## src/rtl/buzzer_sequencer.sv

```systemverilog
// Note-queue buzzer driver: register-mapped FIFO of {half-period, duration} words
// played back as a square wave with a one-tick silent gap after each note.
module buzzer_sequencer #(
  parameter int FIFO_DEPTH = 8,
  parameter int PRESCALE   = 256,
  parameter int TICK_DIV   = 50000
) (
  input  logic        clock,
  input  logic        reset,
  input  logic [1:0]  address,
  input  logic        write_enable,
  input  logic        read_enable,
  input  logic [15:0] write_data_in,
  output logic [15:0] read_data_out,
  output logic        buzzer_output,
  output logic        irq
);

  localparam int PTR_W  = (FIFO_DEPTH > 1) ? $clog2(FIFO_DEPTH) : 1;
  localparam int TONE_W = $clog2(255 * PRESCALE + 1);
  localparam int TICK_W = $clog2(TICK_DIV + 1);

  typedef enum logic [1:0] {S_IDLE, S_LOAD, S_PLAY, S_GAP} state_t;

  state_t             state_q;
  logic [PTR_W-1:0]   wr_ptr_q, rd_ptr_q;
  logic [3:0]         count_q, count_d;
  logic               ovf_q, ovf_d;
  logic               enable_q, irq_en_q, irq_q;
  logic               buz_q;
  logic [15:0]        mem_q [FIFO_DEPTH];
  logic [15:0]        head_q;
  logic [TONE_W-1:0]  tone_lim_q, tone_cnt_q;
  logic [TICK_W-1:0]  tick_cnt_q;
  logic [7:0]         dur_q, ticks_q;

  logic note_wr, ctrl_wr, flush, stat_rd;
  logic full, empty, busy, push_ok, push_rej, pop;

  assign note_wr  = write_enable && (address == 2'd0);
  assign ctrl_wr  = write_enable && (address == 2'd1);
  assign flush    = ctrl_wr && write_data_in[1];
  assign stat_rd  = read_enable && (address == 2'd2);
  assign full     = (count_q == 4'(FIFO_DEPTH));
  assign empty    = (count_q == 4'd0);
  assign busy     = (state_q != S_IDLE);
  // Fullness is taken from the registered count, so a same-cycle pop never frees room.
  assign push_ok  = note_wr && !full;
  assign push_rej = note_wr && full;
  assign pop      = (state_q == S_IDLE) && enable_q && !empty && !flush;

  assign read_data_out = stat_rd ? {8'h00, count_q, ovf_q, empty, full, busy} : 16'h0000;
  assign buzzer_output = buz_q;
  assign irq           = irq_q;

  function automatic logic [PTR_W-1:0] ptr_inc(input logic [PTR_W-1:0] p);
    return (p == PTR_W'(FIFO_DEPTH - 1)) ? '0 : p + PTR_W'(1);
  endfunction

  always_comb begin
    count_d = count_q;
    if (flush) begin
      count_d = 4'd0;
    end else begin
      case ({push_ok, pop})
        2'b10:   count_d = count_q + 4'd1;
        2'b01:   count_d = count_q - 4'd1;
        default: count_d = count_q;
      endcase
    end
  end

  always_comb begin
    ovf_d = ovf_q;
    if (push_rej) begin
      ovf_d = 1'b1;
    end else if (stat_rd) begin
      ovf_d = 1'b0;
    end
  end

  always_ff @(posedge clock or negedge reset) begin
    if (!reset) begin
      wr_ptr_q <= '0;
      rd_ptr_q <= '0;
      count_q  <= 4'd0;
      ovf_q    <= 1'b0;
      enable_q <= 1'b0;
      irq_en_q <= 1'b0;
      irq_q    <= 1'b0;
    end else begin
      count_q <= count_d;
      ovf_q   <= ovf_d;
      irq_q   <= irq_en_q && enable_q && empty && (state_q == S_IDLE);
      if (ctrl_wr) begin
        enable_q <= write_data_in[0];
        irq_en_q <= write_data_in[2];
      end
      if (flush) begin
        wr_ptr_q <= '0;
        rd_ptr_q <= '0;
      end else begin
        if (push_ok) wr_ptr_q <= ptr_inc(wr_ptr_q);
        if (pop)     rd_ptr_q <= ptr_inc(rd_ptr_q);
      end
    end
  end

  // Queue storage and head register carry no reset so they map onto block RAM.
  always_ff @(posedge clock) begin
    if (push_ok) mem_q[wr_ptr_q] <= write_data_in;
    if (pop)     head_q <= mem_q[rd_ptr_q];
  end

  always_ff @(posedge clock or negedge reset) begin
    if (!reset) begin
      state_q    <= S_IDLE;
      buz_q      <= 1'b0;
      tone_lim_q <= '0;
      tone_cnt_q <= '0;
      tick_cnt_q <= '0;
      dur_q      <= 8'd0;
      ticks_q    <= 8'd0;
    end else if (flush) begin
      state_q    <= S_IDLE;
      buz_q      <= 1'b0;
      tone_cnt_q <= '0;
      tick_cnt_q <= '0;
      ticks_q    <= 8'd0;
    end else begin
      case (state_q)
        S_IDLE: begin
          buz_q <= 1'b0;
          if (pop) state_q <= S_LOAD;
        end
        S_LOAD: begin
          buz_q <= 1'b0;
          if (!enable_q) begin
            state_q <= S_IDLE;
          end else begin
            tone_lim_q <= TONE_W'(head_q[15:8]) * TONE_W'(PRESCALE);
            dur_q      <= head_q[7:0];
            tone_cnt_q <= '0;
            tick_cnt_q <= '0;
            ticks_q    <= 8'd0;
            state_q    <= (head_q[7:0] == 8'd0) ? S_IDLE : S_PLAY;
          end
        end
        S_PLAY: begin
          if (!enable_q) begin
            state_q <= S_IDLE;
            buz_q   <= 1'b0;
          end else begin
            if (tone_lim_q != '0) begin
              if (tone_cnt_q == tone_lim_q - TONE_W'(1)) begin
                tone_cnt_q <= '0;
                buz_q      <= ~buz_q;
              end else begin
                tone_cnt_q <= tone_cnt_q + TONE_W'(1);
              end
            end
            // The final tick edge overrides any same-edge toggle and silences the output.
            if (tick_cnt_q == TICK_W'(TICK_DIV - 1)) begin
              tick_cnt_q <= '0;
              if (ticks_q == dur_q - 8'd1) begin
                state_q <= S_GAP;
                buz_q   <= 1'b0;
              end else begin
                ticks_q <= ticks_q + 8'd1;
              end
            end else begin
              tick_cnt_q <= tick_cnt_q + TICK_W'(1);
            end
          end
        end
        S_GAP: begin
          buz_q <= 1'b0;
          if (!enable_q) begin
            state_q <= S_IDLE;
          end else if (tick_cnt_q == TICK_W'(TICK_DIV - 1)) begin
            tick_cnt_q <= '0;
            state_q    <= S_IDLE;
          end else begin
            tick_cnt_q <= tick_cnt_q + TICK_W'(1);
          end
        end
        default: begin
          state_q <= S_IDLE;
          buz_q   <= 1'b0;
        end
      endcase
    end
  end

endmodule

```

## config.mk

```make
export PLATFORM = asap7
export DESIGN_NAME = buzzer_sequencer
export DESIGN_NICKNAME = d
export VERILOG_FILES = /design/src/rtl/buzzer_sequencer.sv
export SDC_FILE = /design/constraint.sdc
export NUM_CORES = 1
export LEC_CHECK = 0
export ABC_CLOCK_PERIOD_IN_PS = 700
export BUFFER_PORTS_ARGS = -buffer_cell BUFx2_ASAP7_75t_R
export CAP_MARGIN = 25
export CORE_MARGIN = 0.75
export CORE_UTILIZATION = 63
export CORNER = BC
export DETAILED_ROUTE_END_ITERATION = 8
export PLACE_DENSITY_LB_ADDON = 0.08
export SETUP_SLACK_MARGIN = 30.0
export SYNTH_ARGS = -nofsm -noshare
export SYNTH_HDL_FRONTEND = slang
export SYNTH_SLANG_ARGS = --single-unit
```

## constraint.sdc

```tcl
# times in ps, capacitances in fF
create_clock -name clock -period 700 [get_ports clock]
set_input_delay 0 -clock clock [delete_from_list [all_inputs] [get_ports clock]]
set_output_delay 0 -clock clock [all_outputs]
set_load 3 [all_outputs]
```

# Yosys cells after proc, flatten, opt, wreduce, memory -nomap -nowiden
# Memory sizes are Yosys's and may differ from the RTL's. A register that Yosys moved wholly into a read port is not among the register bits.
# Index checks and enable logic that the tools add are counted.
[word_totals]
output_inout_bits = 18
mem_count = 1
ff_bits = 73
word_cells = 129
in_bits = 22
mem_bits_rw = 128
[classes]
eq_ne = 23
muxes = 46
n_addsub = 9
reduce_logical = 34
bitwise = 2
[mem_list]
columns = ["name", "words", "width", "read_ports", "rd_ports_with_merged_regs", "wr", "line", "text"]
rows = [
  ["mem_q", 8, 16, 1, 1, 1, "31", "logic [15:0] mem_q [FIFO_DEPTH];"],
]
[ops]
columns = ["op", "n"]
rows = [
  ["$mux W16", 8],
  ["$pmux W16 S2", 2],
  ["$mux W8", 6],
  ["$add A16 B1 Y16 const B", 2],
  ["$mux W2", 9],
  ["$mux W3", 6],
  ["$ne A3 B3 Y1 const B", 6],
  ["$eq A16 B16 Y1", 1],
  ["$eq A16 B16 Y1 const B", 1],
  ["$pmux W8 S2", 1],
  ["$reduce_bool A16 Y1", 1],
  ["$sub A16 B1 Y16 const B", 1],
  ["$logic_and A1 B1 Y1", 12],
  ["$ne A4 B4 Y1 const B", 3],
  ["$mux W1", 10],
  ["$reduce_bool A3 Y1", 3],
  ["$add A8 B1 Y8 const B", 1],
  ["$eq A2 B2 Y1 const B", 4],
  ["$eq A8 B8 Y1", 1],
  ["$logic_not A8 Y1", 1],
  ["$pmux W2 S4", 1],
  ["$pmux W4 S2", 1],
  ["$reduce_and A4 Y1", 2],
  ["$reduce_bool A2 Y1", 4],
  ["18 further kinds", 27],
]

# Depth between registers and ports, before layout
# Gate-level depths: netlist of the first run.
[logic_depth]
word_depth = 9
depth_mapped = 14
ltp_nobuf = 12

# Least setup slack after synthesis of the first run
# Ideal clock, no wire load.
[synth_path]
kind = "flip-flop to flip-flop"
startpoint = "register count_q[3]"
endpoint = "register count_q[3]"
path_slack_ps = 408.2
arrival_time_ps = 286.0
n_path_buf = 1
path_stages_with_launch = 13
t_required_ps = 694.3
setup_ps = 5.7
path_cell_list = "DFFASRHQNx1 > INVx1 > AND4x1 > OR2x2 > BUFx2 > AND2x2 > INVx1 > FAx1 > FAx1 > OR3x1 > OA211x2 > AO21x1 > AO32x1"
[synth_via]
elab_chain_len = 7
word_cells_on_any_way = 14
[synth_lines]
columns = ["item", "line", "text"]
rows = [
  ["start: declaration", "27", "logic [3:0] count_q, count_d;"],
  ["start signal: assignment", "92", "count_q <= count_d;"],
  ["$logic_not A4 Y1", "45", "assign empty = (count_q == 4'd0);"],
  ["$logic_not A1 Y1", "50", "assign pop = (state_q == S_IDLE) && enable_q && !empty && !flush;"],
  ["$logic_and A1 B1 Y1 (2 in a row)", "50", ""],
  ["$eq A2 B1 Y1 / $eq A2 B2 Y1 (equally long branches)", "65", "case ({push_ok, pop})"],
  ["$pmux W4 S2", "65", ""],
  ["$mux W4", "62", "if (flush) begin"],
]
# Parallel ways exist; a longest one is shown, timed or not.
# A chain may end at the register's enable or synchronous reset.

# Final worst setup path of the first run
[layout_path]
startpoint = "register count_q[1]"
endpoint = "register count_q[3]"
# Same word-level chain as after synthesis.

==> results of run 1 <==
-- power groups by stage --
stage,combinational [mW],sequential [mW],clock (mW)
finish,0.960,0.984,0.386
CTS,0.950,0.984,0.387
floorplan,0.873,0.956,0
global route,1.00,0.997,0.403
detailed placement,0.917,0.996,0
global placement,0.905,0.995,0
-- cells in the final DEF (no fill, tap or decap), drive strengths merged, types with 12 or more instances in the layout --
cell,Yosys,final
OR3,53,53
XNOR2,19,19
NOR2,114,114
AND2,30,30
NAND2,137,137
AO21,138,138
OA211,68,68
DFFHQN,144,144
AND4,18,18
OR2,15,15
TIEHI,1,73
AND3,46,46
DFFASRHQN,73,73
INV,141,143
BUF,82,205
OR4,12,12
OA21,70,70
-- logic make-up after synthesis --
| group | count (synthesis) | synth area share |
|---|---|---|
| AND/OR/NAND/NOR | 441 | 0.249 |
| other | 2 | 0.000551 |
| flip-flops | 217 | 0.439 |
| XOR/XNOR | 30 | 0.0304 |
| AO/OA/AOI/OAI | 312 | 0.201 |
| adder cells (fa/ha/maj) | 2 | 0.00257 |
| buffers and inverters | 223 | 0.0774 |
-- worst paths after layout --
kind | start | endpoint | cells past startpoint
worst min register to register | tone_cnt_q[4] | tone_cnt_q[4] | 1
worst min-delay path | reset | tone_cnt_q[2] | 8
worst max-delay path | count_q[1] | count_q[3] | 11
max in group asynchronous | reset | tick_cnt_q[5] | 9
min in group clock | address[0] | enable_q | 7
worst max register to register | count_q[1] | count_q[3] | 11
-- what timing repair did --
action,in CTS,in global routing
hold endpoints to repair,206,0
hold buffers,118,0
setup buffers,0,0
-- registers in the layout (all words and copies together) (netlist names) --
register       count
mem_q            128
head_q            16
tick_cnt_q        16
wr_ptr_q           3
tone_cnt_q        16
count_q            4
irq_en_q           1
dur_q              8
ticks_q            8
tone_lim_q         8
irq                1
state_q            2
enable_q           1
ovf_q              1
buzzer_output      1
rd_ptr_q           3
-- tightest hold or removal path: stages --
cell     delay, ps
BUFx2           10
BUFx2           11
BUFx2           11
BUFx2           11
BUFx2           11
BUFx2           11
BUFx2           15
BUFx16f         17
-- metal layers --
metal / vias to the layer above / wire length [µm]
M5: 0 / 62
M4: 68 / 220
M3: 542 / 1530
M7: - / 0
M2: 6051 / 1130
M1: 4371 / -
M6: 0 / 0
-- cell type report --
cell class	instances	area [µm²]
well taps	116	3.38
fillers	1352	68.2
inverters	141	6.17
clock inverters	2	0.190
multi-input cells	785	76.8
flip-flops and latches	217	69.7
clock buffers	43	6.17
tie cells	81	3.54
repair buffers	162	13.6
-- stage by stage --
stage,setup WS (ps),utilization
detailed placement,346,0.663
CTS,343,0.724
finish,341,0.725
global placement,349,0.654
floorplan,408,-
global route,331,0.725
==> reports/results.ini, run 1 <==
[floorplan]
pin_count=40
start_util=0.641
coreArea_um2=248
die_w_um=17.4
die_area_um2=302
die_height_um=17.4
row_count=58

[worst_setup_path]
crit_family=simple AND/OR/NAND/NOR gates
worstPathCellList=AND4x1, NOR2x1, AND4x1, AND2x2, INVx1, FAx1, FAx1, OR3x1, OA211x2, AO21x1, AO32x1
critical_path_class=flip-flop to flip-flop
r2r_slack_ps=341
slowest_stage=AND4x1
cp_num_buf_inv=1
cpPeakStageDelay_ps=77
required_ps=767
startpoint_type=flip-flop
critPathMaxFanout=21
critPathArrivalTime_ps=426
crit_path_end_kind=flip-flop

[synth]
synthTopCellsByCount=DFFHQNx1 (144), INVx1 (141), AO21x1 (138), NAND2x1 (137), NOR2x1 (114)
synth_area_leader_cell=DFFHQNx1
avgSynthCellArea_um2=0.129
ys_seq_area_frac=0.439
yosysWarnings=1
synth_cell_types=35
synth_cells=1227
synthTopCellsByArea=DFFHQNx1 (26%), DFFASRHQNx1 (17%), AO21x1 (7.6%)
synth_top_area_frac=0.264
synthArstFlopShare=0.336
yosysMostFrequentCell=DFFHQNx1
ys_seq_elements=217
syn-cell-area_um2=159
synth_flop_cell=DFFHQNx1

[timing]
fin_skew_ps=6.05
hold_viol_final=0
slew_headroom=0.221
setup_tns_ps=0
rsz0062_at_grt=false
worst_pin_slew_ps=249
layout_min_cycle_time_ps=359
drv_slew=0
timing.final.crit_share=0.513
fmax_mhz=2790
whs_ps=5.10
setup_viol_count_final=0

[final_layout]
drive_gt1_frac=0.294
num_antenna_cells=0
nets=1437
layoutNonFillerInstCount=1547
finalInstanceArea_um2=180
syn_to_final_growth_pct=13.0

[power_and_ir_drop]
ir_drop_mv=5.49
power.clock.fraction=0.166
combPwrFrac=0.412
p_leak_nw=103
p_switching_mw=0.769
p_sw_frac=0.330
power_mw=2.33
power.density_nw_per_um2=13000
internal_power_mw=1.56
p_seq_frac=0.422

[detailed_routing]
final_antenna_net_count=0
dr.pass1.iters=4
first_iter_violations=239
wire_per_inst_um=1.90
via_per_inst=7.13
num_vias=11000
wirelength_um=2940
drc=0

[global_routing]
grtUsageTotal=0.119
gr-total-overflow=0
grt_use_m4=0.0202
grt_max_degree=131
grt_pass1_wl_um=4800
gr-usage-m2=0.277
m3_usage=0.261
top_usage_layer=M2
grt_pass1_vias=10100

[placement]
place.gp.congestion=0.533
io_buffer_count=31
hpwlAfterDp_um=1890
dp_cells=1383
postPlaceCellArea_um2=164

[clocking]
tritoncts=built
clock_sinks=217
path_clk_slew_ps=13
clock_latency_ps=73
h-tree-depth=1
cts_root_buffer=BUFx4
cts_resized=0
clockBufferDepth=3
cts_buffers=25

[flow_run]
max-cap-violations=0

[run_status]
status=finished clean

[min_path]
holdCritPathClass=input pin to async pin

Power figures use the tool's default switching activity.
==> run 2: changes to the inputs <==
--- a/config.mk
+++ b/config.mk
@@ -5,11 +5,11 @@
 export SDC_FILE = /design/constraint.sdc
 export NUM_CORES = 1
 export LEC_CHECK = 0
-export ABC_CLOCK_PERIOD_IN_PS = 700
+export ABC_CLOCK_PERIOD_IN_PS = 345
 export BUFFER_PORTS_ARGS = -buffer_cell BUFx2_ASAP7_75t_R
 export CAP_MARGIN = 25
 export CORE_MARGIN = 0.75
-export CORE_UTILIZATION = 63
+export CORE_UTILIZATION = 62
 export CORNER = BC
 export DETAILED_ROUTE_END_ITERATION = 8
 export PLACE_DENSITY_LB_ADDON = 0.08
==> constraint.sdc (replaced) <==
# times in ps, capacitances in fF
create_clock -name clock -period 345 [get_ports clock]
set_input_delay 0 -clock clock [delete_from_list [all_inputs] [get_ports clock]]
set_output_delay 0 -clock clock [all_outputs]
set_load 3 [all_outputs]
==> reports/results.ini, run 2 (synthesis gave the netlist of run 1 again) <==
[timing]
whs_ps=0.563
timing.final.crit_share=0.868
timing.final.ws_setup_ps=45.6
slew_headroom=0.0996
fin_skew_ps=5.97
fmax_mhz=3340
rsz0062_at_grt=false
worst_pin_slew_ps=288
layout_min_cycle_time_ps=299
hold_viol_final=0
setup_tns_ps=0
setup_viol_count_final=0
drv_slew=0

[detailed_routing]
dr.pass1.iters=4
drc=0
wire_per_inst_um=1.86
first_iter_violations=225
num_vias=10900
final_antenna_net_count=0
wirelength_um=2890
via_per_inst=7.01

[power_and_ir_drop]
ir_drop_mv=10.8
power.density_nw_per_um2=26500
p_leak_nw=101

[clocking]
clock_latency_ps=74
h-tree-depth=1
postCtsHoldBufs=115
cts_root_buffer=BUFx4
cts_resized=0
path_clk_slew_ps=13
clock_sinks=217
clockBufferDepth=3
tritoncts=built
cts_setup_buffers=0
cts_buffers=26

[placement]
dp_cells=1392
postPlaceCellArea_um2=164
place.gp.congestion=0.545
hpwlAfterDp_um=1770
io_buffer_count=31
place_ws_ps=50.4

[final_layout]
fillers=1378
finalInstanceArea_um2=179
nets=1442
num_antenna_cells=0
drive_gt1_frac=0.295
syn_to_final_growth_pct=12.4
layoutNonFillerInstCount=1554
mostFrequentLayoutCells=BUFx2 (153), DFFHQNx1 (144), INVx1 (142), AO21x1 (138), NAND2x1 (137)
largest_register_ffs=128
top_register=mem_q
final_common_cell=BUFx2

[worst_setup_path]
critPathArrivalTime_ps=370
crit_path_end_kind=flip-flop
critical_path_class=flip-flop to flip-flop
critPathMaxFanout=8
crit_start=count_q[3]
required_ps=416
startpoint_type=flip-flop
regToRegStartpoint=count_q[3]

[global_routing]
grt_pass1_vias=9797
grtUsageTotal=0.115
grt_max_degree=131
grt_pass1_wl_um=4690
gr-total-overflow=0

[min_path]
hold_start=write_data_in[0]
holdCritPathClass=input pin to flip-flop

[floorplan]
coreArea_um2=255
die_w_um=17.5
row_count=59
start_util=0.624
die_height_um=17.5
die_area_um2=306
pin_count=40

[flow_run]
max-cap-violations=0

[run_status]
status=finished clean

run 2: cell types whose count changed in the layout (fill, tap and decap cells not counted), moves of 2 or more:
cell | before | now
BUFx16f | 2 | 0
BUFx2 | 156 | 153
BUFx5 | 0 | 2
BUFx3 | 0 | 17
BUFx8 | 22 | 24
BUFx12 | 6 | 1
BUFx6f | 5 | 2
BUFx4f | 8 | 6
run 2: final timing paths:
| check | to | slack [ps] | depth (start not counted) |
|---|---|---|---|
| max in group asynchronous | tone_cnt_q[0] | 288 | 6 |
| max reg2reg | count_q[3] | 46 | 11 |
| max | count_q[3] | 46 | 11 |
| min reg2reg | tone_cnt_q[2] | 44 | 1 |
| min | mem_q[7][0] | 0.6 | 6 |
| min in group asynchronous | tone_lim_q[9] | 8 | 7 |
run 2: area by class of cell:
type / instances / area, µm² / area share
timing repair buffer: 166 / 12.5 / 0.0700
tie: 81 / 3.54 / 0.0198
clock buffer: 42 / 6.11 / 0.0342
clock inverter: 4 / 0.306 / 0.00171
sequential: 217 / 69.7 / 0.390
multi-input combinational: 785 / 76.8 / 0.430
inverter: 141 / 6.17 / 0.0345
tap: 118 / 3.44 / 0.0193
run 2: through the flow:
step | total power, mW | util
after global placement | 3.85 | 0.643
after CTS | 4.71 | 0.701
after floorplan | 3.71 | -
final | 4.72 | 0.701
after global routing | 4.87 | 0.701
after detailed placement | 3.87 | 0.643
run 2: worst max-delay path, cell delays in order (launching register included):
cell	delay, ps
DFFASRHQNx1	47
INVx1	17
AND4x1	34
OR2x2	28
AND2x2	22
INVx1	10
FAx1	22
FAx1	28
OR3x1	25
OA211x2	25
AO21x1	15
AO32x1	21
run 2: routing by layer:
layer | track usage | wire length, µm | vias up | part of all wire
M7 | 0 | 0 | - | 0
M6 | 0 | 0 | 0 | 0
M5 | 0.0171 | 58 | 0 | 0.020
M4 | 0.0196 | 226 | 71 | 0.078
M3 | 0.257 | 1520 | 498 | 0.52
M2 | 0.266 | 1090 | 5951 | 0.38
M1 | - | - | 4381 | -
run 2: power by group:
group	internal, mW	switching (mW)	total [mW]	leakage [nW]
Clock	0.441	0.345	0.786	5.30
Sequential	1.60	0.353	1.95	28.5
Combinational	1.13	0.850	1.98	67.6
Total	3.17	1.55	4.72	101
